$ cat config.mk
export PLATFORM = asap7
export DESIGN_NAME = pc_unit
export DESIGN_NICKNAME = d
export VERILOG_FILES = /design/src/rtl/pc_unit.sv
export SDC_FILE = /design/constraint.sdc
export NUM_CORES = 1
export LEC_CHECK = 0
export ABC_AREA = 0
export BUFFER_PORTS_ARGS = -buffer_cell BUFx2_ASAP7_75t_R
export CAP_MARGIN = 20
export CELL_PAD_IN_SITES_DETAIL_PLACEMENT = 1
export CELL_PAD_IN_SITES_GLOBAL_PLACEMENT = 1
export CORE_UTILIZATION = 37
export CORNER = WC
export CTS_BUF_LIST = BUFx4_ASAP7_75t_R BUFx8_ASAP7_75t_R BUFx16f_ASAP7_75t_R
export CTS_CLUSTER_DIAMETER = 5
export DETAILED_ROUTE_END_ITERATION = 12
export GPL_TIMING_DRIVEN = 0
export PLACE_DENSITY = 0.93
export SLEW_MARGIN = 20
export SYNTH_ARGS = -nofsm -noshare
export SYNTH_HDL_FRONTEND = slang
export SYNTH_SLANG_ARGS = --single-unit
$ cat constraint.sdc
# times in ps, capacitances in fF
create_clock -name clk -period 520 [get_ports clk]
set_input_delay 78 -clock clk [delete_from_list [all_inputs] [get_ports clk]]
set_output_delay 78 -clock clk [all_outputs]
set_load 2 [all_outputs]
$ cat src/rtl/pc_unit.sv
// pc_unit: fetch-stage program counter with sequential increment, redirect
// input backed by a one-entry pending-redirect buffer, and a RUN/HALTED
// state machine that only reset can leave.
// Optional performance counters are built when PC_UNIT_PERF_EN is defined;
// otherwise stall_cycles and redirect_count are tied to zero.
module pc_unit #(
    parameter int                 WIDTH     = 16,
    parameter logic [WIDTH-1:0]   RESET_VEC = '0,
    parameter logic [WIDTH-1:0]   STEP      = WIDTH'(2)
) (
    input  logic             clk,
    input  logic             rst,
    input  logic             stall_en,
    input  logic             redirect_en,
    input  logic [WIDTH-1:0] redirect_pc,
    input  logic             halt_req,
    output logic [WIDTH-1:0] pc_out,
    output logic [WIDTH-1:0] pc_seq,
    output logic             fetch_valid,
    output logic             redirect_pending,
    output logic             halted,
    output logic [31:0]      stall_cycles,
    output logic [31:0]      redirect_count
);

    typedef enum logic {
        ST_RUN    = 1'b0,
        ST_HALTED = 1'b1
    } state_e;

    state_e           state_q, state_d;
    logic [WIDTH-1:0] pc_q, pc_d;
    logic             pend_v_q, pend_v_d;
    logic [WIDTH-1:0] pend_pc_q, pend_pc_d;

    // Link value / sequential successor; wraps modulo 2^WIDTH.
    assign pc_seq = pc_q + STEP;

    // Next-state: redirect first, then buffered redirect, then halt, then step.
    always_comb begin
        state_d   = state_q;
        pc_d      = pc_q;
        pend_v_d  = pend_v_q;
        pend_pc_d = pend_pc_q;
        unique case (state_q)
            ST_RUN: begin
                if (redirect_en && !stall_en) begin
                    // Immediate redirect also discards any older buffered one.
                    pc_d     = redirect_pc;
                    pend_v_d = 1'b0;
                end else if (redirect_en && stall_en) begin
                    // Stalled: remember the newest target until release.
                    pend_pc_d = redirect_pc;
                    pend_v_d  = 1'b1;
                end else if (!stall_en && pend_v_q) begin
                    // Current fetch is wrong-path; any halt here is squashed.
                    pc_d     = pend_pc_q;
                    pend_v_d = 1'b0;
                end else if (!stall_en && halt_req) begin
                    // PC stays on the HLT address.
                    state_d = ST_HALTED;
                end else if (!stall_en) begin
                    pc_d = pc_seq;
                end
            end
            ST_HALTED: begin
                pend_v_d = 1'b0;
            end
            default: begin
                state_d = ST_RUN;
            end
        endcase
    end

    // Architectural state register with asynchronous active-low reset.
    always_ff @(posedge clk or negedge rst) begin
        if (!rst) begin
            state_q   <= ST_RUN;
            pc_q      <= RESET_VEC;
            pend_v_q  <= 1'b0;
            pend_pc_q <= '0;
        end else begin
            state_q   <= state_d;
            pc_q      <= pc_d;
            pend_v_q  <= pend_v_d;
            pend_pc_q <= pend_pc_d;
        end
    end

    assign pc_out           = pc_q;
    assign fetch_valid      = (state_q == ST_RUN) && !pend_v_q;
    assign redirect_pending = pend_v_q;
    assign halted           = (state_q == ST_HALTED);

`ifdef PC_UNIT_PERF_EN
    logic [31:0] stall_cycles_q, stall_cycles_d;
    logic [31:0] redirect_count_q, redirect_count_d;

    // Saturating increment so counters stick at all-ones instead of wrapping.
    function automatic logic [31:0] sat_inc(input logic [31:0] v);
        return (v == 32'hFFFF_FFFF) ? v : v + 32'd1;
    endfunction

    // Counters only observe RUN cycles.
    always_comb begin
        stall_cycles_d   = stall_cycles_q;
        redirect_count_d = redirect_count_q;
        if (state_q == ST_RUN) begin
            if (stall_en)    stall_cycles_d   = sat_inc(stall_cycles_q);
            if (redirect_en) redirect_count_d = sat_inc(redirect_count_q);
        end
    end

    // Counter registers.
    always_ff @(posedge clk or negedge rst) begin
        if (!rst) begin
            stall_cycles_q   <= '0;
            redirect_count_q <= '0;
        end else begin
            stall_cycles_q   <= stall_cycles_d;
            redirect_count_q <= redirect_count_d;
        end
    end

    assign stall_cycles   = stall_cycles_q;
    assign redirect_count = redirect_count_q;
`else
    assign stall_cycles   = '0;
    assign redirect_count = '0;
`endif

endmodule

==> impl_metrics.env <==
export IMPL_pwr_share_seq_pct=35.0
export IMPL_tightest_slew_ps=118
export IMPL_synth_top_area_cell="DFFASRHQNx1"
export IMPL_first_iter_violations=75
export IMPL_fin_skew_ps=4.11
export IMPL_num_vias=3030
export IMPL_fillerInstances=772
export IMPL_total_leakage_power_uw=0.577
export IMPL_fp_dieW_um=11.9
export IMPL_core_um2=96.1
export IMPL_setup_viol=9
export IMPL_crit_type="reg -> out"
export IMPL_hp_class="in -> async"
export IMPL_vdd_drop_max_mv=2.16
export IMPL_grt_pass1_wl_mm=1.42
export IMPL_numPortBuffers=55
export IMPL_dr_pass1_iters=4
export IMPL_cp_required_ps=442
export IMPL_period_share_pct=108
export IMPL_dp_slack_ps=-38.6
export IMPL_synth_area_leaders="DFFASRHQNx1 (35%), BUFx2 (15%), AO21x1 (6.7%)"
export IMPL_final_nets=492
export IMPL_achievable_frequency_ghz=1.78
export IMPL_globalRouteTotalUtil_pct=8.01
export IMPL_place_area_um2=46.7
export IMPL_violations="setup timing"
export IMPL_clkTransAtPathRegs_ps=33
export IMPL_synth_avg_cell_area_um2=0.123
export IMPL_place_congestion=0.551
export IMPL_initial_core_util_pct=37.9
export IMPL_synth_xor_area_share_pct=4.88
export IMPL_yosys_area_share_simple_pct=19.5
export IMPL_io_pins=120
export IMPL_startpoint_type="register"
export IMPL_final_area_um2=49.4
export IMPL_syn_inst=296
export IMPL_cpPeakStageDelay_ps=99
export IMPL_grt_max_degree=35
export IMPL_synth_comb_area_leader="buffers and inverters"
export IMPL_fin_crit_ps=560
export IMPL_drcViolationCount=0
export IMPL_path_max_fanout=3
export IMPL_gr_total_overflow=0
export IMPL_vias_per_cell=5.57
export IMPL_rsz0062_at_grt="true"
export IMPL_switchingPower_uw=119
export IMPL_switching_share_pct=37.0
export IMPL_fin_setup_tns_ps=-240
export IMPL_layoutNonFillerInstCount=544
export IMPL_endpoint_kind="primary output"
export IMPL_comb_power_share_pct=53.7
export IMPL_finalWorstSetupSlack_ps=-40.5
export IMPL_drt_total_wl_um=924
export IMPL_maxCapViolCount=0
export IMPL_yosysTopAreaCellShare_pct=35.4
export IMPL_hpwl_um=725
export IMPL_layout_drive_gt1_share_pct=44.9
export IMPL_internal_power_uw=202
export IMPL_synthFlopType="DFFASRHQNx1"
export IMPL_finalHoldViolations=0
export IMPL_syn_cell_area_um2=36.4
export IMPL_die_area_um2=142
export IMPL_ys_seq_area_share_pct=35.4
export IMPL_cts_root_buf="BUFx4"
export IMPL_power_density_nw_per_um2=6500
export IMPL_htreeDepth=2
export IMPL_synth_cell_types=34
export IMPL_path_cells="OR5x1, OR4x2, OR3x1, XNOR2x2, BUFx6f"
export IMPL_final_max_slew_viol_count=0
export IMPL_crit_slowest_cell="OR5x1"
export IMPL_final_util_pct=51.5
export IMPL_wire_per_inst_um=1.70
export IMPL_postRouteAntennaNets=0
export IMPL_cts_tree="built"
export IMPL_syn2layout_area_growth_pct=35.7
export IMPL_rows=36
export IMPL_synthAdderAreaFrac_pct=0
export IMPL_clk_path_buf_depth=2
export IMPL_cts_buffers=5
export IMPL_antennaDiodeCount=0
export IMPL_synth_compound_area_share_pct=19.7
export IMPL_p_clk_share_pct=11.3
export IMPL_crit_arrival_ps=482
export IMPL_ys_async_sr_fraction_pct=100
export IMPL_worstSkewPairLatency_ps=80
export IMPL_relSlewSlack_pct=63.0
export IMPL_numClockSinks=34
export IMPL_numPlacedInstances=519
export IMPL_dieHeight_um=11.9
export IMPL_ys_ff_latch=34
export IMPL_status="complete, but fails checks"
export IMPL_ys_warn_count=1
export IMPL_grt_pass1_vias=3001
-- worst max-delay path, delay by kind of cell, from the launching register on --
| kind | cells | cell delay (ps) |
|---|---|---|
| buffers and inverters | 1 | 24 |
| flip-flops | 1 | 97 |
| XOR/XNOR | 1 | 49 |
| AND/OR/NAND/NOR | 3 | 230 |
-- flip-flops by register name (all words and copies together), names as in the netlist --
register / cells
redirect_pending: 1
pend_pc_q: 16
halted: 1
pc_out: 16
-- power by group through the flow --
stage	logic [µW]	clock network, µW	registers [µW]
2_1_floorplan	114	0	114
3_3_place_gp	153	0	116
3_5_place_dp	155	0	117
4_1_cts	173	36.8	112
5_1_grt	182	38.8	114
6_report	173	36.3	112
-- routing by layer --
layer | vias to the layer above | global-route usage (%) | routed length (µm)
M6 | 0 | 0 | 0
M5 | 0 | 3.62 | 70
M7 | - | 0 | 0
M1 | 1160 | - | -
M3 | 237 | 16.2 | 436
M4 | 78 | 3.59 | 107
M2 | 1555 | 15.9 | 309
-- metrics by stage --
| stage | hold slack (ps) | total power, µW |
|---|---|---|
| floorplan | 49.8 | 228 |
| global placement | 91.9 | 269 |
| detailed placement | 96.5 | 272 |
| CTS | 25.5 | 322 |
| global route | 14.7 | 335 |
| finish | 18.0 | 321 |
-- Yosys cell counts (2+ instances only) --
cell type	instances
OR4x2	3
OA222x2	2
NOR2x1	26
AO21x1	28
NAND2x1	12
XNOR2x2	9
INVx1	23
OA31x2	2
OA211x2	10
OR4x1	3
BUFx2	76
AND2x2	12
AOI21x1	4
OAI21x1	5
OA21x2	5
OR3x1	13
AND3x1	5
OR2x2	3
BUFx6f	4
DFFASRHQNx1	34
AO221x1	4
-- kinds of logic after synthesis --
| group | Yosys count |
|---|---|
| buffers and inverters | 106 |
| AND/OR/NAND/NOR | 79 |
| AO/OA/AOI/OAI | 64 |
| flip-flops | 34 |
| XOR/XNOR | 11 |
| other | 2 |
-- final cells by class --
type | count | area, µm² | area share (%)
multi-input combinational | 154 | 16.1 | 32.5
sequential | 34 | 12.9 | 26.1
timing repair buffer | 74 | 6.28 | 12.7
buffer | 80 | 6.04 | 12.2
tie | 98 | 4.29 | 8.67
tap | 72 | 2.10 | 4.25
inverter | 24 | 1.06 | 2.15
clock buffer | 5 | 0.510 | 1.03
clock inverter | 3 | 0.190 | 0.383
-- cell usage in the layout (no fill, tap or decap), types with 4 or more instances in the layout --
master,Yosys,routed
BUFx4,0,5
BUFx2,76,137
AO221x1,4,4
OR3x1,13,13
XNOR2x2,9,9
OA211x2,10,10
DFFASRHQNx1,34,34
NAND2x1,12,12
OAI21x1,5,5
BUFx6f,4,12
AO21x1,28,28
OA21x2,5,5
TIEHIx1,1,34
INVx1,23,23
AND3x1,5,5
NOR2x1,26,26
TIELOx1,1,64
AOI21x1,4,4
AND2x2,12,12
-- timing repair --
action,4_1_cts,5_1_grt
setup buffers,14,2
hold buffers,0,1
gates resized for setup,16,3
endpoints found under the hold margin,0,9
pin swaps,11,9
setup endpoints to repair,10,10
-- final timing paths --
path	startpoint	end	slack [ps]	cells past startpoint
worst min register to register	pc_out[15]	pc_out[15]	100	1
worst max register to register	pc_out[3]	pc_out[10]	17	8
max in group asynchronous	rst	pc_out[7]	382	4
min in group clk	redirect_pc[13]	pend_pc_q[13]	27	2
worst min-delay path	rst	pend_pc_q[15]	18	2
worst max-delay path	pc_out[3]	pc_seq[15]	-40	5
Power figures use the tool's default switching activity.
